<file path="src/rtl/spi_host_arbiter_if.sv">
// Signal bundle between the SPI host engines, the SPI host arbiter and the board SPI pins.
interface spi_host_arbiter_if #(
    parameter int NumReq = 2
);
    localparam int OwW = (NumReq > 1) ? $clog2(NumReq) : 1;

    logic [NumReq-1:0] req_i;
    logic [NumReq-1:0] done_i;
    logic [NumReq-1:0] gnt_o;
    logic [NumReq-1:0] host_tx_i;
    logic [NumReq-1:0] host_sck_i;
    logic [NumReq-1:0] host_cs_ni;
    logic [NumReq-1:0] host_rx_o;
    logic              spi_tx_o;
    logic              spi_sck_o;
    logic              spi_cs_no;
    logic              spi_rx_i;
    logic [OwW-1:0]    owner_o;
    logic              busy_o;
    logic              timeout_o;

    // Arbiter side.
    modport slave (
        input  req_i, done_i, host_tx_i, host_sck_i, host_cs_ni, spi_rx_i,
        output gnt_o, host_rx_o, spi_tx_o, spi_sck_o, spi_cs_no, owner_o, busy_o, timeout_o
    );

    // Host engines and pin side.
    modport master (
        output req_i, done_i, host_tx_i, host_sck_i, host_cs_ni, spi_rx_i,
        input  gnt_o, host_rx_o, spi_tx_o, spi_sck_o, spi_cs_no, owner_o, busy_o, timeout_o
    );
endinterface

</file>
<file path="src/rtl/spi_host_arbiter.sv">
// Round-robin arbiter sharing one SPI port between NumReq hosts, with whole-transaction lock and idle gap.
// Optional grant watchdog enabled by defining SPI_ARB_TIMEOUT_EN.
module spi_host_arbiter #(
    parameter int   NumReq        = 2,
    parameter int   GapCycles     = 2,
    parameter logic IdleSck       = 1'b0,
    parameter int   TimeoutCycles = 4096
) (
    input  logic              clk_sys_i,
    input  logic              rst_sys_i,
    spi_host_arbiter_if.slave bus
);
    localparam int OwW  = (NumReq > 1) ? $clog2(NumReq) : 1;
    localparam int GapW = 4;

    if (NumReq < 2 || NumReq > 8 || GapCycles < 1 || GapCycles > 15 || TimeoutCycles < 2) begin : g_param_check
        $error("spi_host_arbiter: parameter out of legal range");
    end

    typedef enum logic [1:0] {ST_IDLE, ST_OWN, ST_RELEASE} state_t;

    state_t            r_state, w_state_nxt;
    logic [NumReq-1:0] r_gnt, w_gnt_nxt;
    logic [OwW-1:0]    r_owner, w_owner_nxt;
    logic [OwW-1:0]    r_ptr, w_ptr_nxt;
    logic [GapW-1:0]   r_gap, w_gap_nxt;
    logic [OwW-1:0]    w_winner, w_idx, w_owner_inc;
    logic              w_any_req, w_user_exit, w_wdog_exp;
    int                w_tmp;

    // Scan from ptr upward with wrap; the lowest offset from ptr wins.
    always_comb begin
        w_winner  = r_ptr;
        w_any_req = 1'b0;
        w_tmp     = 0;
        w_idx     = '0;
        for (int i = NumReq - 1; i >= 0; i--) begin
            w_tmp = int'(r_ptr) + i;
            if (w_tmp >= NumReq) w_tmp = w_tmp - NumReq;
            w_idx = OwW'(w_tmp);
            if (bus.req_i[w_idx]) begin
                w_winner  = w_idx;
                w_any_req = 1'b1;
            end
        end
    end

    assign w_owner_inc = (r_owner == OwW'(NumReq - 1)) ? '0 : r_owner + OwW'(1);
    assign w_user_exit = bus.done_i[r_owner] | ~bus.req_i[r_owner];

`ifdef SPI_ARB_TIMEOUT_EN
    localparam int WdW = (TimeoutCycles > 2) ? $clog2(TimeoutCycles) : 1;
    logic [WdW-1:0] r_wdog;
    logic           r_timeout;

    assign w_wdog_exp    = (r_wdog == WdW'(TimeoutCycles - 1));
    assign bus.timeout_o = r_timeout;

    // Watchdog runs only while a host owns the bus and restarts on every new grant.
    always_ff @(posedge clk_sys_i) begin
        if (rst_sys_i) begin
            r_wdog    <= '0;
            r_timeout <= 1'b0;
        end else begin
            r_wdog    <= (r_state == ST_OWN) ? r_wdog + WdW'(1) : '0;
            r_timeout <= (r_state == ST_OWN) && w_wdog_exp && !w_user_exit;
        end
    end
`else
    assign w_wdog_exp    = 1'b0;
    assign bus.timeout_o = 1'b0;
`endif

    always_ff @(posedge clk_sys_i) begin
        if (rst_sys_i) begin
            r_state <= ST_IDLE;
            r_gnt   <= '0;
            r_owner <= '0;
            r_ptr   <= '0;
            r_gap   <= '0;
        end else begin
            r_state <= w_state_nxt;
            r_gnt   <= w_gnt_nxt;
            r_owner <= w_owner_nxt;
            r_ptr   <= w_ptr_nxt;
            r_gap   <= w_gap_nxt;
        end
    end

    always_comb begin
        w_state_nxt = r_state;
        w_gnt_nxt   = r_gnt;
        w_owner_nxt = r_owner;
        w_ptr_nxt   = r_ptr;
        w_gap_nxt   = r_gap;
        unique case (r_state)
            ST_IDLE: begin
                if (w_any_req) begin
                    w_state_nxt         = ST_OWN;
                    w_gnt_nxt           = '0;
                    w_gnt_nxt[w_winner] = 1'b1;
                    w_owner_nxt         = w_winner;
                end
            end
            ST_OWN: begin
                if (w_user_exit || w_wdog_exp) begin
                    w_state_nxt = ST_RELEASE;
                    w_gnt_nxt   = '0;
                    w_ptr_nxt   = w_owner_inc;
                    w_gap_nxt   = GapW'(GapCycles - 1);
                end
            end
            ST_RELEASE: begin
                if (r_gap == '0) w_state_nxt = ST_IDLE;
                else             w_gap_nxt   = r_gap - GapW'(1);
            end
            default: w_state_nxt = ST_IDLE;
        endcase
    end

    // Pins follow the owner only in OWN; everywhere else the bus is parked idle.
    always_comb begin
        bus.spi_tx_o  = 1'b0;
        bus.spi_sck_o = IdleSck;
        bus.spi_cs_no = 1'b1;
        bus.host_rx_o = '0;
        if (r_state == ST_OWN) begin
            bus.spi_tx_o           = bus.host_tx_i[r_owner];
            bus.spi_sck_o          = bus.host_sck_i[r_owner];
            bus.spi_cs_no          = bus.host_cs_ni[r_owner];
            bus.host_rx_o[r_owner] = bus.spi_rx_i;
        end
    end

    assign bus.gnt_o   = r_gnt;
    assign bus.owner_o = r_owner;
    assign bus.busy_o  = (r_state != ST_IDLE);
endmodule

</file>
<file path="src/flat_wrapper.sv">
// flat-port wrapper written by rule: the top's interface ports become plain ports
module spi_host_arbiter_flat 
#(
    parameter int   NumReq        = 2,
    parameter int   GapCycles     = 2,
    parameter logic IdleSck       = 1'b0,
    parameter int   TimeoutCycles = 4096
)
  (clk_sys_i, rst_sys_i, bus_req_i, bus_done_i, bus_host_tx_i, bus_host_sck_i, bus_host_cs_ni, bus_spi_rx_i, bus_gnt_o, bus_host_rx_o, bus_spi_tx_o, bus_spi_sck_o, bus_spi_cs_no, bus_owner_o, bus_busy_o, bus_timeout_o);
  spi_host_arbiter_if #(.NumReq(NumReq)) bus_i ();
  input  logic clk_sys_i;
  input  logic rst_sys_i;
  input wire logic [$bits(bus_i.req_i)-1:0] bus_req_i;
  input wire logic [$bits(bus_i.done_i)-1:0] bus_done_i;
  input wire logic [$bits(bus_i.host_tx_i)-1:0] bus_host_tx_i;
  input wire logic [$bits(bus_i.host_sck_i)-1:0] bus_host_sck_i;
  input wire logic [$bits(bus_i.host_cs_ni)-1:0] bus_host_cs_ni;
  input wire logic [$bits(bus_i.spi_rx_i)-1:0] bus_spi_rx_i;
  output wire logic [$bits(bus_i.gnt_o)-1:0] bus_gnt_o;
  output wire logic [$bits(bus_i.host_rx_o)-1:0] bus_host_rx_o;
  output wire logic [$bits(bus_i.spi_tx_o)-1:0] bus_spi_tx_o;
  output wire logic [$bits(bus_i.spi_sck_o)-1:0] bus_spi_sck_o;
  output wire logic [$bits(bus_i.spi_cs_no)-1:0] bus_spi_cs_no;
  output wire logic [$bits(bus_i.owner_o)-1:0] bus_owner_o;
  output wire logic [$bits(bus_i.busy_o)-1:0] bus_busy_o;
  output wire logic [$bits(bus_i.timeout_o)-1:0] bus_timeout_o;
  assign bus_i.req_i = bus_req_i;
  assign bus_i.done_i = bus_done_i;
  assign bus_i.host_tx_i = bus_host_tx_i;
  assign bus_i.host_sck_i = bus_host_sck_i;
  assign bus_i.host_cs_ni = bus_host_cs_ni;
  assign bus_i.spi_rx_i = bus_spi_rx_i;
  assign bus_gnt_o = bus_i.gnt_o;
  assign bus_host_rx_o = bus_i.host_rx_o;
  assign bus_spi_tx_o = bus_i.spi_tx_o;
  assign bus_spi_sck_o = bus_i.spi_sck_o;
  assign bus_spi_cs_no = bus_i.spi_cs_no;
  assign bus_owner_o = bus_i.owner_o;
  assign bus_busy_o = bus_i.busy_o;
  assign bus_timeout_o = bus_i.timeout_o;
  spi_host_arbiter #(.NumReq(NumReq), .GapCycles(GapCycles), .IdleSck(IdleSck), .TimeoutCycles(TimeoutCycles)) u_core (.clk_sys_i(clk_sys_i), .rst_sys_i(rst_sys_i), .bus(bus_i));
endmodule
</file>
<file path="config.mk">
export PLATFORM = ihp-sg13g2
export DESIGN_NAME = spi_host_arbiter_flat
export DESIGN_NICKNAME = d
export VERILOG_FILES = /design/src/rtl/spi_host_arbiter_if.sv /design/src/rtl/spi_host_arbiter.sv /design/src/flat_wrapper.sv
export SDC_FILE = /design/constraint.sdc
export NUM_CORES = 1
export LEC_CHECK = 0
export BUFFER_PORTS_ARGS = -buffer_cell sg13g2_buf_2
export CORE_AREA = 18 18 81 84
export DETAILED_ROUTE_END_ITERATION = 8
export DIE_AREA = 0 0 99 102
export GPL_ROUTABILITY_DRIVEN = 0
export MAX_ROUTING_LAYER = Metal4
export SKIP_CTS_REPAIR_TIMING = 1
export SYNTH_ARGS = -nofsm -noshare
export SYNTH_HDL_FRONTEND = slang
export SYNTH_SLANG_ARGS = --single-unit
export TNS_END_PERCENT = 50
</file>
<file path="constraint.sdc">
create_clock -name clk_sys_i -period 2 [get_ports clk_sys_i]
set_input_delay 0.4 -clock clk_sys_i [delete_from_list [all_inputs] [get_ports clk_sys_i]]
set_output_delay 0.4 -clock clk_sys_i [all_outputs]
set_load 0.005 [all_outputs]
</file>
<file path="ihp-sg13g2_excerpts/config.mk">
# Some lines of ihp-sg13g2/config.mk
# The design's config.mk overrides what is set with ?=.
export DONT_USE_CELLS += \
sg13g2_lgcp_1 \
sg13g2_sighold \
sg13g2_slgcp_1 \
sg13g2_dfrbp_2
export MIN_ROUTING_LAYER    ?= Metal2
export MAX_ROUTING_LAYER    ?= Metal5
</file>
<file path="ihp-sg13g2_excerpts/tech.lef">
# Some lines of ihp-sg13g2/lef/sg13g2_tech.lef
LAYER Metal2
  TYPE ROUTING ;
  DIRECTION VERTICAL ;
  PITCH 0.48 ;
  WIDTH 0.20 ;
END Metal2
LAYER Metal3
  TYPE ROUTING ;
  DIRECTION HORIZONTAL ;
  PITCH 0.42 ;
  WIDTH 0.20 ;
END Metal3
LAYER Metal4
  TYPE ROUTING ;
  DIRECTION VERTICAL ;
  PITCH 0.48 ;
  WIDTH 0.20 ;
END Metal4
LAYER Metal5
  TYPE ROUTING ;
  DIRECTION HORIZONTAL ;
  PITCH 0.42 ;
  WIDTH 0.20 ;
END Metal5
# Some lines of ihp-sg13g2/lef/sg13g2_stdcell.lef
SITE CoreSite
  CLASS CORE ;
  SIZE 0.48 BY 3.78 ;
END CoreSite
</file>
<file path="ihp-sg13g2_excerpts/setRC.tcl">
# Some lines of ihp-sg13g2/setRC.tcl
# Resistance in kohm and capacitance in pF, per um of wire. Final timing uses extracted values instead.
set_layer_rc -layer Metal2 -resistance 2.53519E-03 -capacitance 1.69121E-04
set_layer_rc -layer Metal3 -resistance 1.54329E-03 -capacitance 1.82832E-04
set_layer_rc -layer Metal4 -resistance 6.31424E-04 -capacitance 1.66454E-04
set_layer_rc -layer Metal5 -resistance 6.84051E-04 -capacitance 8.57431E-05
set_wire_rc -signal -resistance 2.07259E-03 -capacitance 1.73072E-04
set_wire_rc -clock -resistance 2.48603E-03 -capacitance 1.44812E-04
</file>
<file path="ihp-sg13g2_excerpts/cells.lib">
/* An excerpt, not the whole library; the values are those that the flow read. It holds, for a
   selection of cell families, the type with the most instances after synthesis of the first run.
   Some cells of the worst setup path after layout of the first run are included. Some of that
   path's arcs have their delay table, in full. Further tables are examples, with their first few
   index points only. Everything else is left out. */
/* ihp-sg13g2/lib/sg13g2_stdcell_typ_1p20V_25C.lib */
library (sg13g2_stdcell_typ_1p20V_25C) {
  delay_model : table_lookup;
  capacitive_load_unit (1,pf);
  leakage_power_unit : "1pW";
  time_unit : "1ns";
  voltage_unit : "1V";
  input_threshold_pct_fall : 50;
  input_threshold_pct_rise : 50;
  nom_temperature : 25;
  nom_voltage : 1.2;
  output_threshold_pct_fall : 50;
  output_threshold_pct_rise : 50;
  slew_lower_threshold_pct_fall : 20;
  slew_lower_threshold_pct_rise : 20;
  slew_upper_threshold_pct_fall : 80;
  slew_upper_threshold_pct_rise : 80;
  operating_conditions (sg13g2_stdcell_typ_1p20V_25C) {
    process : 1;
    temperature : 25;
    voltage : 1.2;
  }
  lu_table_template (TIMING_DELAY_7x7ds1) {
    variable_1 : input_net_transition;
    variable_2 : total_output_net_capacitance;
  }
  power_lut_template (passive_POWER_7x1ds1) {
    variable_1 : input_transition_time;
  }
  cell (sg13g2_a21oi_1) {
    area : 9.072;
    cell_leakage_power : 114.477;
    pin (Y) {
      direction : "output";
      function : "!((A1*A2)+B1)";
      max_capacitance : 0.3;
    }
    pin (A1) {
      direction : "input";
      capacitance : 0.00301392;
      rise_capacitance : 0.00298592;
      fall_capacitance : 0.00304192;
    }
    pin (A2) {
      direction : "input";
      capacitance : 0.00304949;
      rise_capacitance : 0.00309582;
      fall_capacitance : 0.00300316;
    }
    pin (B1) {
      direction : "input";
      capacitance : 0.00287829;
      rise_capacitance : 0.0029488;
      fall_capacitance : 0.00280779;
    }
  }
  cell (sg13g2_buf_2) {
    area : 9.072;
    pin (X) {
      direction : "output";
      function : "A";
      max_capacitance : 0.6;
      timing () {
        related_pin : "A";
        timing_sense : positive_unate;
        timing_type : combinational;
        cell_fall (TIMING_DELAY_7x7ds1) {
          index_1 ("0.0186, 0.0966, 0.174, 0.3294, 0.6408, 1.263, 2.5074");
          index_2 ("0.001, 0.0468, 0.078, 0.1296, 0.216, 0.36, 0.6");
          values ( \
            "0.0610477, 0.122568, 0.157706, 0.215185, 0.311077, 0.470558, 0.736255", \
            "0.0973287, 0.160149, 0.195372, 0.252816, 0.348678, 0.508213, 0.773823", \
            "0.121182, 0.185907, 0.221283, 0.278717, 0.374545, 0.533945, 0.799671", \
            "0.154834, 0.224317, 0.259635, 0.317004, 0.4127, 0.572011, 0.837483", \
            "0.200369, 0.278554, 0.314848, 0.371552, 0.466412, 0.625818, 0.890958", \
            "0.25536, 0.348347, 0.386094, 0.442896, 0.537948, 0.696205, 0.961124", \
            "0.323575, 0.436744, 0.478766, 0.539276, 0.635419, 0.794093, 1.05872" \
          );
        }
      }
    }
    pin (A) {
      direction : "input";
      capacitance : 0.00261926;
      rise_capacitance : 0.002663;
      fall_capacitance : 0.00257552;
    }
  }
  cell (sg13g2_dfrbpq_1) {
    area : 48.9888;
    cell_leakage_power : 510.516;
    pin (Q) {
      direction : "output";
      function : "IQ";
      max_capacitance : 0.3;
    }
    pin (CLK) {
      direction : "input";
      capacitance : 0.00276968;
      rise_capacitance : 0.00296935;
      fall_capacitance : 0.00253673;
      internal_power () {
        rise_power (passive_POWER_7x1ds1) {
          index_1 ("0.0186, 0.0966, 0.174");
          values ( \
            "0.0110468, 0.0106605, 0.0106869" \
          );
        }
      }
    }
    pin (D) {
      direction : "input";
      capacitance : 0.00141962;
      rise_capacitance : 0.00140953;
      fall_capacitance : 0.00142972;
    }
    pin (RESET_B) {
      direction : "input";
      capacitance : 0.00508666;
      rise_capacitance : 0.00509659;
      fall_capacitance : 0.00507838;
    }
    ff (IQ,IQN) {
      clear : "RESET_B'";
      clocked_on : "CLK";
      next_state : "D";
    }
  }
  cell (sg13g2_nand2_1) {
    area : 7.2576;
    cell_leakage_power : 81.2456;
    pin (Y) {
      direction : "output";
      function : "!(A*B)";
      max_capacitance : 0.3;
      timing () {
        related_pin : "A";
        timing_sense : negative_unate;
        timing_type : combinational;
        cell_rise (TIMING_DELAY_7x7ds1) {
          index_1 ("0.0186, 0.0966, 0.174, 0.3294, 0.6408, 1.263, 2.5074");
          index_2 ("0.001, 0.0234, 0.039, 0.0648, 0.108, 0.18, 0.3");
          values ( \
            "0.022718, 0.0868603, 0.130096, 0.20142, 0.320847, 0.520133, 0.85146", \
            "0.0437056, 0.129513, 0.174291, 0.246105, 0.365471, 0.565524, 0.89649", \
            "0.0541793, 0.163308, 0.213434, 0.287968, 0.407899, 0.606988, 0.938816", \
            "0.0673349, 0.215685, 0.278617, 0.36541, 0.493274, 0.695091, 1.0268", \
            "0.0822709, 0.29173, 0.37664, 0.49014, 0.644312, 0.865312, 1.20561", \
            "0.0964593, 0.388683, 0.511224, 0.665425, 0.871485, 1.1448, 1.53076", \
            "0.10454, 0.507495, 0.681373, 0.905076, 1.19194, 1.56387, 2.05647" \
          );
        }
      }
    }
    pin (A) {
      direction : "input";
      capacitance : 0.00288593;
      rise_capacitance : 0.00292764;
      fall_capacitance : 0.00284422;
    }
    pin (B) {
      direction : "input";
      capacitance : 0.00297812;
      rise_capacitance : 0.00309603;
      fall_capacitance : 0.0028602;
    }
  }
  cell (sg13g2_nor2_1) {
    area : 7.2576;
    cell_leakage_power : 82.9235;
    pin (Y) {
      direction : "output";
      function : "!(A+B)";
      max_capacitance : 0.3;
    }
    pin (A) {
      direction : "input";
      capacitance : 0.00304068;
      rise_capacitance : 0.00301218;
      fall_capacitance : 0.00306918;
    }
    pin (B) {
      direction : "input";
      capacitance : 0.00291906;
      rise_capacitance : 0.00299277;
      fall_capacitance : 0.00284534;
    }
  }
  cell (sg13g2_o21ai_1) {
    area : 9.072;
    cell_leakage_power : 126.64;
    pin (Y) {
      direction : "output";
      function : "!((A1+A2)*B1)";
      max_capacitance : 0.3;
    }
    pin (A1) {
      direction : "input";
      capacitance : 0.00337155;
      rise_capacitance : 0.00346418;
      fall_capacitance : 0.00327892;
    }
    pin (A2) {
      direction : "input";
      capacitance : 0.0033406;
      rise_capacitance : 0.00352754;
      fall_capacitance : 0.00315366;
    }
    pin (B1) {
      direction : "input";
      capacitance : 0.00320963;
      rise_capacitance : 0.00329962;
      fall_capacitance : 0.00311964;
    }
  }
}
</file>
; Use of the excerpt's cells after synthesis of the first run
[synth_cell_usage]
columns = lib_cell, count, total_area_um2
row1 = nand2_1, 12, 87.1
row2 = dfrbpq_1, 10, 489.9
row3 = nor2_1, 8, 58.1
row4 = a21oi_1, 6, 54.4
row5 = o21ai_1, 4, 36.3
row6 = other types (22), 37, 366.4
row7 = total, 77, 1092.2

; Slew, load and delay along the final worst setup path of the first run
; Extracted parasitics: loads include the wires, and delays are computed at the effective capacitance, not at the whole load.
[layout_launch]
path_kind = register to output
launch_clk_at_ns = 0.1621
[layout_arcs]
columns = lib_cell, arc, edges, input_wire_delay_ns, input_slew_ns, fanout, load_pF, arc_delay_ns, t_out_ns
row1 = dfrbpq_1, CLK->Q, rise->rise, 0.0000, 0.0597, 3, 0.0107, 0.2045, 0.3666
row2 = buf_1, A->X, rise->rise, 0.0000, 0.0528, 8, 0.0372, 0.1684, 0.5350
row3 = inv_2, A->Y, rise->fall, 0.0006, 0.1570, 6, 0.0293, 0.1043, 0.6400
row4 = nand2_1, A->Y, fall->rise, 0.0002, 0.0805, 1, 0.0046, 0.0523, 0.6924
row5 = nand3_1, B->Y, rise->fall, 0.0000, 0.0401, 1, 0.0035, 0.0759, 0.7684
row6 = buf_2, A->X, fall->fall, 0.0000, 0.0657, 1, 0.0084, 0.0930, 0.8614
[layout_path_end]
t_arrival_ns = 0.8616
t_required_ns = 1.6000
setup_slack_ns = 0.7384

==> summary.md, run 1 <==
| Metric | Value |
|---|---|
| CTS buffer count | `3` |
| # Taps | `0` |
| Slew @ Worst Pin | `0.1947 ns` |
| Die Width | `99 µm` |
| Initial cell density of the core | `27.24%` |
| Clk Latency, worst-skew pair | `0.16 ns` |
| Avg Vias per Cell | `5.309` |
| Leakage | `0.1666 µW` |
| Synth area leaders | `dfrbpq_1, nand2_1, nor2_1, a21oi_1, nand2b_1` |
| Top-area cell type share of the netlist area | `44.85%` |
| Antenna viol nets, final | `0` |
| Setup Crit Path Kind | `flop to primary output` |
| # clock sinks | `10` |
| DP HPWL | `1847 µm` |
| DR vias | `584` |
| Mean Syn Cell Area | `14.19 µm²` |
| Fin. max-slew vios | `0` |
| Area leader, netlist | `dfrbpq_1` |
| Core Box Area | `4010 µm²` |
| Crit end category | `primary output` |
| Comb power frac | `17.3%` |
| Layout Cells excl Fill | `110` |
| Worst-case clock buffer depth | `2` |
| Ant diodes | `0` |
| Internal Dissipation | `356.3 µW` |
| Fillers | `277` |
| CTS tree | `built` |
| Largest net degree at the start of global routing | `9` |
| Fmax | `0.7927 GHz` |
| Hold Path Class | `flop to flop` |
| Initial DRC count | `28` |
| Min cycle time layout | `1.262 ns` |
| Req. time, crit path | `1.60 ns` |
| Synthesis-stage register bit count | `10` |
| Arrival @ worst endpoint | `0.86 ns` |
| Worst VDD drop | `1.372 mV` |
| Part of the cycle the worst path needs | `63.08%` |
| Sequential fraction of the synthesis area | `44.85%` |
| Setup TNS Final | `0 ns` |
| PD cells | `325.3 nW/µm²` |
| RSZ-0062 raised after global routing | `no` |
| Initial antenna violation count | `0` |
| Switching pwr | `90.86 µW` |
| Final hold vios | `0` |
| Clk_skew | `0.001549 ns` |
| Status | `complete, no violations` |
| Post-Place Setup Slack | `0.9195 ns` |
| GRT Util Overall | `4.896%` |
| Fin nets | `125` |
| Final setup viols | `0` |
| Num ports | `23` |
| Placed Cells | `107` |
| Slew margin rel. | `92.23%` |
| Vias in the first global route | `622` |
| Sequential power share | `66.4%` |
| Post-synth top flop | `dfrbpq_1` |
| Htree depth | `1` |
| Clock transition at path regs | `0.06 ns` |
| Sw Ratio | `20.31%` |
| Post-Synthesis Cells | `77` |
| Die ar. | `10100 µm²` |
| PortBufs | `21` |
| Die height | `102 µm` |
| Share of cells above drive strength 1 | `27.27%` |
| Max-fanout violation count | `0` |
| Overflow after GRT | `0` |
| Clock power frac | `16.3%` |
| Area growth from synthesis to layout | `25.91%` |
| Max-cap viol count | `0` |
| First-pass DRT Iterations | `4` |
| DR DRC count | `0` |
| Max Fanout on Critical Path | `8` |
| First-pass GRT wire length | `3895 µm` |
| Post-Route WL | `2253 µm` |
| Yosys cell types | `27` |
| Mapped Area | `1092 µm²` |
| CTS root buffer | `buf_2` |
| Final WS setup | `0.7384 ns` |
| Yosys warning total | `1` |
| WL per Instance | `20.48 µm` |
| Row cnt | `17` |
| Startpoint types | `flop` |
## flip-flops by register name, summed over array words and instances (netlist names)
signal,cells
u_core.bus.owner_o,1
u_core.r_state,2
u_core.r_ptr,1
u_core.bus.gnt_o,2
u_core.r_gap,4
## routing by layer
metal   vias to the layer above  track usage [%]  wire, µm
Metal5                        -                -         0
Metal4                        0                0        24
Metal3                       11            6.094      1109
Metal1                      320                -         -
Metal2                      253            8.275      1118
## critical path: stages, from the launching register on
cell      delay (ns)
dfrbpq_1        0.20
buf_1           0.17
inv_2           0.10
nand2_1         0.05
nand3_1         0.08
buf_2           0.09
## metrics by stage
step	hold WS [ns]	cell area (µm²)	total power, µW	util, %
2_1_floorplan	0.2786	1158	346.6	-
3_3_place_gp	0.2933	1348	377.6	33.62
3_5_place_dp	0.3007	1348	379.5	33.62
4_1_cts	0.3189	1375	451.8	34.30
5_1_grt	0.3417	1375	474.9	34.30
6_report	0.3126	1375	447.4	34.30
## cells in the final DEF (no fill, tap or decap)
| cell | Yosys | layout |
|---|---|---|
| inv_2 | 1 | 1 |
| and2_1 | 2 | 2 |
| a21oi_2 | 1 | 1 |
| nor2_2 | 2 | 2 |
| nor2_1 | 8 | 8 |
| tiehi | 1 | 10 |
| nor2b_1 | 2 | 2 |
| nand3_1 | 3 | 3 |
| a22oi_1 | 2 | 2 |
| nand3b_1 | 2 | 2 |
| buf_2 | 0 | 24 |
| nand2b_1 | 4 | 4 |
| inv_1 | 4 | 4 |
| mux2_1 | 1 | 1 |
| tielo | 1 | 1 |
| nor3_1 | 2 | 2 |
| nand2b_2 | 1 | 1 |
| a21o_1 | 1 | 1 |
| dfrbpq_1 | 10 | 10 |
| or2_1 | 2 | 2 |
| nor2b_2 | 1 | 1 |
| buf_1 | 1 | 1 |
| nand2_1 | 12 | 12 |
| nor4_1 | 1 | 1 |
| a221oi_1 | 1 | 1 |
| a21oi_1 | 6 | 6 |
| or3_1 | 1 | 1 |
| o21ai_1 | 4 | 4 |
## power by group through the flow
stage / sequential (µW) / combinational [µW] / clock (µW)
6_report: 297 / 77.4 / 72.7
2_1_floorplan: 301 / 45.3 / 0
4_1_cts: 297 / 77.7 / 77.0
3_5_place_dp: 302 / 77.3 / 0
5_1_grt: 298 / 89.6 / 87.3
3_3_place_gp: 302 / 75.9 / 0
## cell families after synthesis
logic type | Yosys count | share of synthesized area, %
compound gates | 15 | 14.11
buf+inv | 6 | 3.322
flops | 10 | 44.85
mux | 1 | 1.661
other cells | 2 | 1.329
simple gates | 43 | 34.72
## area by class of cell
class	instances	area (µm²)	area share, %
clock buffer	3	27.22	1.979
inverter	5	29.03	2.111
multi-input combinational	59	551.6	40.11
sequential	10	489.9	35.62
tie	11	79.83	5.805
timing repair buffer	22	197.8	14.38
## path summary, 6_finish.rpt
| kind | from | to | slack [ns] | depth (start not counted) |
|---|---|---|---|---|
| min | u_core.bus.gnt_o[1]$_SDFFE_PP0P_ | u_core.bus.gnt_o[1]$_SDFFE_PP0P_ | 0.31 | 2 |
| max | u_core.bus.owner_o$_SDFFE_PP0P_ | bus_spi_cs_no | 0.74 | 5 |
| min reg2reg | u_core.bus.gnt_o[1]$_SDFFE_PP0P_ | u_core.bus.gnt_o[1]$_SDFFE_PP0P_ | 0.31 | 2 |
| max reg2reg | u_core.bus.owner_o$_SDFFE_PP0P_ | u_core.r_gap[1]$_SDFFE_PP0P_ | 1.00 | 5 |
## synth_stat cells, types with 2 or more instances
master	number
nor2_1	8
nor2_2	2
nor3_1	2
inv_1	4
nand2b_1	4
nand3b_1	2
a22oi_1	2
and2_1	2
dfrbpq_1	10
nand3_1	3
or2_1	2
o21ai_1	4
nor2b_1	2
nand2_1	12
a21oi_1	6
Power figures use the tool's default switching activity.
==> inputs of run 2 (changes only) <==
- ABC_AREA: not set -> 1
- clock period: 2 -> 1.1 ns (I/O delays scaled with it)
==> summary.md, run 2 <==
| Metric | Value |
|---|---|
| Sequential fraction of the synthesis area | `45.15% (was 44.85%)` |
| Avg Vias per Cell | `5.018 (was 5.309)` |
| Number of flip-flops in the largest register | `4 (unchanged)` |
| Clock power frac | `15.4% (was 16.3%)` |
| Row cnt | `17 (unchanged)` |
| WL per Instance | `18.67 µm (was 20.48 µm)` |
| Num ports | `23 (unchanged)` |
| Fmax | `0.9941 GHz` |
| Ant diodes | `0 (unchanged)` |
| DR DRC count | `0 (unchanged)` |
| Post-Route WL | `2091 µm (was 2253 µm)` |
| Hold Path Class | `input port to flop (was flop to flop)` |
| Top-area cell type share of the netlist area | `45.15% (was 44.85%)` |
| Htree depth | `1 (unchanged)` |
| Sw Ratio | `20.39% (was 20.31%)` |
| Internal Dissipation | `637.6 µW (was 356.3 µW)` |
| Arrival @ worst endpoint | `0.79 ns (was 0.86 ns)` |
| DP HPWL | `1831 µm (was 1847 µm)` |
| Clock transition at path regs | `0.05 ns (was 0.06 ns)` |
| Hold path depth | `2 (unchanged)` |
| Fin nets | `127 (was 125)` |
| Synth area leaders | `dfrbpq_1, a21oi_1, nand3_1, nand2_1, inv_1 (was dfrbpq_1, nand2_1, nor2_1, a21oi_1, nand2b_1)` |
| Core Box Area | `4010 µm² (unchanged)` |
| Max-cap viol count | `0 (unchanged)` |
| Overall Power | `801.2 µW (was 447.4 µW)` |
| Clk_skew | `0.0009012 ns (was 0.001549 ns)` |
| Fillers | `277 (unchanged)` |
| Most frequent cells in the layout | `buf_2, inv_1, a21oi_1, nand2_1, tiehi (was buf_2, nand2_1, dfrbpq_1, tiehi, nor2_1)` |
| Switching pwr | `163.4 µW (was 90.86 µW)` |
| Initial cell density of the core | `27.06% (was 27.24%)` |
| Max-fanout violation count | `0 (unchanged)` |
| Die height | `102 µm (unchanged)` |
| Initial DRC count | `34 (was 28)` |
| Largest net degree at the start of global routing | `9 (unchanged)` |
| Crit end category | `primary output (unchanged)` |
| GRT Util Overall | `4.161% (was 4.896%)` |
| Post-Synthesis Cells | `79 (was 77)` |
| Area growth from synthesis to layout | `25.75% (was 25.91%)` |
| Post-Place Setup Slack | `0.1235 ns (was 0.9195 ns)` |
| Post-synth top flop | `dfrbpq_1 (unchanged)` |
| Part of the cycle the worst path needs | `91.45%` |
| Commonest non-fill, non-tap cell in the layout | `buf_2 (unchanged)` |
| Mapped Area | `1085 µm² (was 1092 µm²)` |
| Overflow after GRT | `0 (unchanged)` |
| Clk Latency, worst-skew pair | `0.16 ns (about the same)` |
| Worst VDD drop | `2.687 mV (was 1.372 mV)` |
| CTS buffer count | `3 (unchanged)` |
| Biggest register | `u_core.r_gap (unchanged)` |
| Antenna viol nets, final | `0 (unchanged)` |
| RSZ-0062 raised after global routing | `no (unchanged)` |
| Die Width | `99 µm (unchanged)` |
| Startpoint types | `flop (unchanged)` |
| Critical path's largest stage delay | `0.25 ns (was 0.20 ns)` |
| Comb power frac | `16.9% (was 17.3%)` |
| # Taps | `0 (unchanged)` |
| Final WS setup | `0.09402 ns (was 0.7384 ns)` |
| Area leader, netlist | `dfrbpq_1 (unchanged)` |
| CTS root buffer | `buf_2 (unchanged)` |
| R2R depth | `7 (was 5)` |
| Slowest cell on crit path | `dfrbpq_2 (was dfrbpq_1)` |
| Final hold vios | `0 (unchanged)` |
| First-pass GRT wire length | `3369 µm (was 3895 µm)` |
| Req. time, crit path | `0.88 ns (was 1.60 ns)` |
| DR vias | `562 (was 584)` |
| Yosys warning total | `1 (unchanged)` |
| CTS tree | `built (unchanged)` |
| Initial antenna violation count | `0 (unchanged)` |
| Yosys cell types | `18 (was 27)` |
| Max Fanout on Critical Path | `8 (unchanged)` |
| Most common cell in the synthesized netlist | `inv_1 (was nand2_1)` |
| First-pass DRT Iterations | `3 (was 4)` |
| Slew margin rel. | `92.28% (was 92.23%)` |
| Share of cells above drive strength 1 | `33.04% (was 27.27%)` |
| DP Area | `1334 µm² (was 1348 µm²)` |
| Cell Chain, Critical Path | `inv_8 > buf_2 > o21ai_1 > a21oi_1 > buf_2 (was buf_1 > inv_2 > nand2_1 > nand3_1 > buf_2)` |
| Most used cell, CP | `buf_2` |
| Setup TNS Final | `0 ns (unchanged)` |
| PD cells | `587.2 nW/µm² (was 325.3 nW/µm²)` |
| Final design instance area without fill | `1364 µm² (was 1375 µm²)` |
| Slew @ Worst Pin | `0.1936 ns (was 0.1947 ns)` |
| Synth cell count leaders | `inv_1, a21oi_1, dfrbpq_1, nand2_1, nand3_1 (was nand2_1, dfrbpq_1, nor2_1, a21oi_1)` |
| Min cycle time layout | `1.006 ns` |
| Sequential power share | `67.8% (was 66.4%)` |
| Setup Crit Path Kind | `flop to primary output (unchanged)` |
| Die ar. | `10100 µm² (unchanged)` |
| Vias in the first global route | `574 (was 622)` |
| Fin. max-slew vios | `0 (unchanged)` |
| Mean Syn Cell Area | `13.73 µm² (was 14.19 µm²)` |
| Synthesis-stage register bit count | `10 (unchanged)` |
| Leakage | `0.1681 µW (was 0.1666 µW)` |
| Status | `complete, no violations (unchanged)` |
| Worst-case clock buffer depth | `2 (unchanged)` |
| Final setup viols | `0 (unchanged)` |
| # clock sinks | `10 (unchanged)` |
| PortBufs | `21 (unchanged)` |
## run 2: through the flow
stage	instances	utilization (%)	hold WS, ns
final	112	34.03	0.2269
after global routing	112	34.03	0.2236
after CTS	112	33.94	0.2279
after detailed placement	109	33.26	0.2720
after global placement	109	33.26	0.2660
after floorplan	88	-	0.2537
## run 2: path summary, 6_finish.rpt
| check | from | to | slack (ns) |
|---|---|---|---|
| setup reg to reg | u_core.r_state[1]$_SDFFE_PP0P_ | u_core.r_ptr$_SDFFE_PP0P_ | 0.14 |
| hold reg to reg | u_core.r_gap[3]$_SDFFE_PP0P_ | u_core.r_gap[3]$_SDFFE_PP0P_ | 0.28 |
| hold / removal | rst_sys_i | u_core.r_gap[1]$_SDFFE_PP0P_ | 0.23 |
| setup / recovery | u_core.bus.owner_o$_SDFFE_PP0P_ | bus_spi_tx_o | 0.09 |
## run 2: final cells by class
type	count	area (µm²)	area share, %
flip-flops and latches	10	491.7	36.04
multi-input cells	50	453.6	33.24
repair buffers	23	206.8	15.16
inverters	15	105.2	7.713
tie cells	11	79.83	5.851
clock buffers	3	27.22	1.995
## run 2: metal layers
| metal | up-vias | GRT usage, % | wire, µm |
|---|---|---|---|
| Metal1 | 315 | - | - |
| Metal2 | 247 | 7.052 | 976 |
| Metal3 | 0 | 5.165 | 1115 |
| Metal4 | 0 | 0 | 0 |
| Metal5 | - | - | 0 |
## run 2: logic make-up (layout without fill, tap and decap cells)
group / after synthesis / count (layout) / synth area share (%)
buffers and inverters: 17 / 41 / 11.71
AND/OR/NAND/NOR: 31 / 31 / 24.58
AO/OA/AOI/OAI: 19 / 19 / 17.22
other: 2 / 11 / 1.338
flip-flops: 10 / 10 / 45.15
## run 2: worst max-delay path, delay by kind of cell, from the launching register on
kind	cells	cell delay (ns)
DFF	1	0.25
buffers and inverters	3	0.23
AOI/OAI and AO/OA	2	0.16
## run 2: power groups by stage
stage / clock network (µW) / registers (µW) / logic (µW)
floorplan: 0 / 547 / 80.0
global placement: 0 / 549 / 133
detailed placement: 0 / 549 / 136
CTS: 130 / 541 / 136
global route: 145 / 544 / 154
finish: 123 / 543 / 135
==> inputs of run 3 (changes only) <==
- CORE_AREA: 18 18 81 84 -> 22 22 85 88
- DIE_AREA: 0 0 99 102 -> 0 0 107 110
==> summary.md, run 3 (same netlist as run 2, synthesis figures left out) <==
| Metric | Value |
|---|---|
| Row cnt | `17 (unchanged)` |
| Critical R2R Capture | `u_core.bus.gnt_o[0]$_SDFFE_PP0P_ (was u_core.r_ptr$_SDFFE_PP0P_)` |
| Clk Latency, worst-skew pair | `0.16 ns (about the same)` |
| Arrival @ worst endpoint | `0.80 ns (was 0.79 ns)` |
| Antenna viol nets, final | `0 (unchanged)` |
| Final setup viols | `0 (unchanged)` |
| Slew margin rel. | `91.76% (was 92.28%)` |
| Initial antenna violation count | `0 (unchanged)` |
| Slowest cell on crit path | `dfrbpq_2 (unchanged)` |
| Final hold vios | `0 (unchanged)` |
| Reg-to-reg slack, setup | `0.13 ns (was 0.14 ns)` |
| Setup Crit Path Kind | `flop to primary output (unchanged)` |
| Req. time, crit path | `0.88 ns (about the same)` |
| PortBufs | `21 (unchanged)` |
| Clock transition at path regs | `0.06 ns (was 0.05 ns)` |
| Hold WS | `0.2183 ns (was 0.2269 ns)` |
| Htree depth | `1 (unchanged)` |
| Commonest non-fill, non-tap cell in the layout | `buf_2 (unchanged)` |
| Number of flip-flops in the largest register | `4 (unchanged)` |
| CTS root buffer | `buf_2 (unchanged)` |
| Crit end category | `primary output (unchanged)` |
| Startpoint types | `flop (unchanged)` |
| RSZ-0062 raised after global routing | `no (unchanged)` |
| Worst VDD drop | `3.946 mV (was 2.687 mV)` |
| Fmax | `0.9793 GHz (was 0.9941 GHz)` |
| # Taps | `0 (unchanged)` |
| Largest net degree at the start of global routing | `9 (unchanged)` |
| R2R depth | `6 (was 7)` |
| Cell Chain, Critical Path | `inv_8 > buf_2 > o21ai_1 > a21oi_1 > buf_2 (unchanged)` |
| Leakage | `0.1687 µW (was 0.1681 µW)` |
| Vias in the first global route | `570 (was 574)` |
| Worst-case clock buffer depth | `2 (unchanged)` |
| Initial DRC count | `45 (was 34)` |
| DR vias | `557 (was 562)` |
| Avg Vias per Cell | `4.886 (was 5.018)` |
| Slew @ Worst Pin | `0.2067 ns (was 0.1936 ns)` |
| PD cells | `589.5 nW/µm² (was 587.2 nW/µm²)` |
| Max-fanout violation count | `0 (unchanged)` |
| CTS tree | `built (unchanged)` |
| WL per Instance | `19.35 µm (was 18.67 µm)` |
| First-pass GRT wire length | `3556 µm (was 3369 µm)` |
| Max-cap viol count | `0 (unchanged)` |
| Status | `complete, no violations (unchanged)` |
| Register Area | `491.7 µm² (unchanged)` |
| RR Startpoint | `u_core.bus.owner_o$_SDFFE_PP0P_ (was u_core.r_state[1]$_SDFFE_PP0P_)` |
| Post-Route WL | `2206 µm (was 2091 µm)` |
| Most used cell, CP | `buf_2 (unchanged)` |
| Share of cells above drive strength 1 | `32.46% (was 33.04%)` |
| Fin. max-slew vios | `0 (unchanged)` |
| Hold Path Class | `input port to flop (unchanged)` |
| Initial cell density of the core | `26.85% (was 27.06%)` |
| Worst Setup EP | `bus_spi_tx_o (unchanged)` |
| DP HPWL | `1893 µm (was 1831 µm)` |
| Multi-input gate area | `453.6 µm² (unchanged)` |
| Part of the cycle the worst path needs | `92.83% (was 91.45%)` |
| Fin nets | `129 (was 127)` |
| Setup TNS Final | `0 ns (unchanged)` |
| Biggest register | `u_core.r_gap (unchanged)` |
| DR DRC count | `0 (unchanged)` |
| Die Width | `107 µm (was 99 µm)` |
| Die ar. | `11770 µm² (was 10100 µm²)` |
| Die height | `110 µm (was 102 µm)` |
| CTS buffer count | `3 (unchanged)` |
| Crit. Startpoint | `u_core.bus.owner_o$_SDFFE_PP0P_ (unchanged)` |
| Final core utilization | `34.13% (was 34.03%)` |
| GRT Util Overall | `3.957% (was 4.161%)` |
| Layout Cells excl Fill | `114 (was 112)` |
| Area growth from synthesis to layout | `27.09% (was 25.75%)` |
| Fillers | `286 (was 277)` |
| Core Box Area | `4041 µm² (was 4010 µm²)` |
| Placed Cells | `109 (unchanged)` |
| Max Fanout on Critical Path | `8 (unchanged)` |
| Num ports | `23 (unchanged)` |
| Critical path's largest stage delay | `0.23 ns (was 0.25 ns)` |
| Most frequent cells in the layout | `buf_2, inv_1, a21oi_1, nand2_1, tiehi (unchanged)` |
| Ant diodes | `0 (unchanged)` |
| First-pass DRT Iterations | `4 (was 3)` |
| Min cycle time layout | `1.021 ns (was 1.006 ns)` |
| Overflow after GRT | `0 (unchanged)` |
| # clock sinks | `10 (unchanged)` |
| Clk_skew | `0.0008545 ns (was 0.0009012 ns)` |
run 3: cell types whose count changed in the layout (fill, tap and decap cells not counted):
cell,previous run,this run
buf_1,1,3
run 3: final cells by class:
| class | instances | share of cell area, % |
|---|---|---|
| clock buffer | 3 | 1.974 |
| inverter | 15 | 7.632 |
| multi-input combinational | 50 | 32.89 |
| sequential | 10 | 35.66 |
| tie | 11 | 5.789 |
| timing repair buffer | 25 | 16.05 |
run 3: power by group:
part / internal (µW) / switching [µW] / total, µW
Sequential: 526 / 14.3 / 540
Clock: 54.3 / 77.1 / 132
Combinational: 59.6 / 81.8 / 141
run 3: per-layer routing:
metal / up-vias / routed length (µm) / GRT usage (%)
Metal5: - / 0 / -
Metal2: 233 / 1045 / 7.149
Metal3: 4 / 1137 / 4.554
Metal4: 0 / 23 / 0
Metal1: 320 / - / -
run 3: metrics by stage:
step	instance area, µm²	setup slack (ns)	total power [µW]
floorplan	1150	0.2733	627.2
global placement	1334	0.1639	683.3
detailed placement	1334	0.1413	686.3
CTS	1361	-0.06074	816.3
global route	1379	0.01162	855.5
finish	1379	0.07887	812.8
run 3: worst min-delay path by stage:
| stage | startpoint | cells after the start | to | slack (ns) |
|---|---|---|---|---|
| final | rst_sys_i | 2 | u_core.r_gap[1]$_SDFFE_PP0P_ | 0.22 |
| after global routing | rst_sys_i | 2 | u_core.r_gap[1]$_SDFFE_PP0P_ | 0.21 |
| after CTS | rst_sys_i | 2 | u_core.r_gap[1]$_SDFFE_PP0P_ | 0.21 |
| after detailed placement | u_core.r_gap[3]$_SDFFE_PP0P_ | 2 | u_core.r_gap[3]$_SDFFE_PP0P_ | 0.27 |
| after global placement | u_core.r_gap[3]$_SDFFE_PP0P_ | 2 | u_core.r_gap[3]$_SDFFE_PP0P_ | 0.26 |
| after floorplan | u_core.r_gap[3]$_SDFFE_PP0P_ | 2 | u_core.r_gap[3]$_SDFFE_PP0P_ | 0.25 |
run 3: worst max-delay path: cells and delay by family (launching register included):
family | cells | cell delay (ns)
flops | 1 | 0.23
buf+inv | 3 | 0.23
compound gates | 2 | 0.18
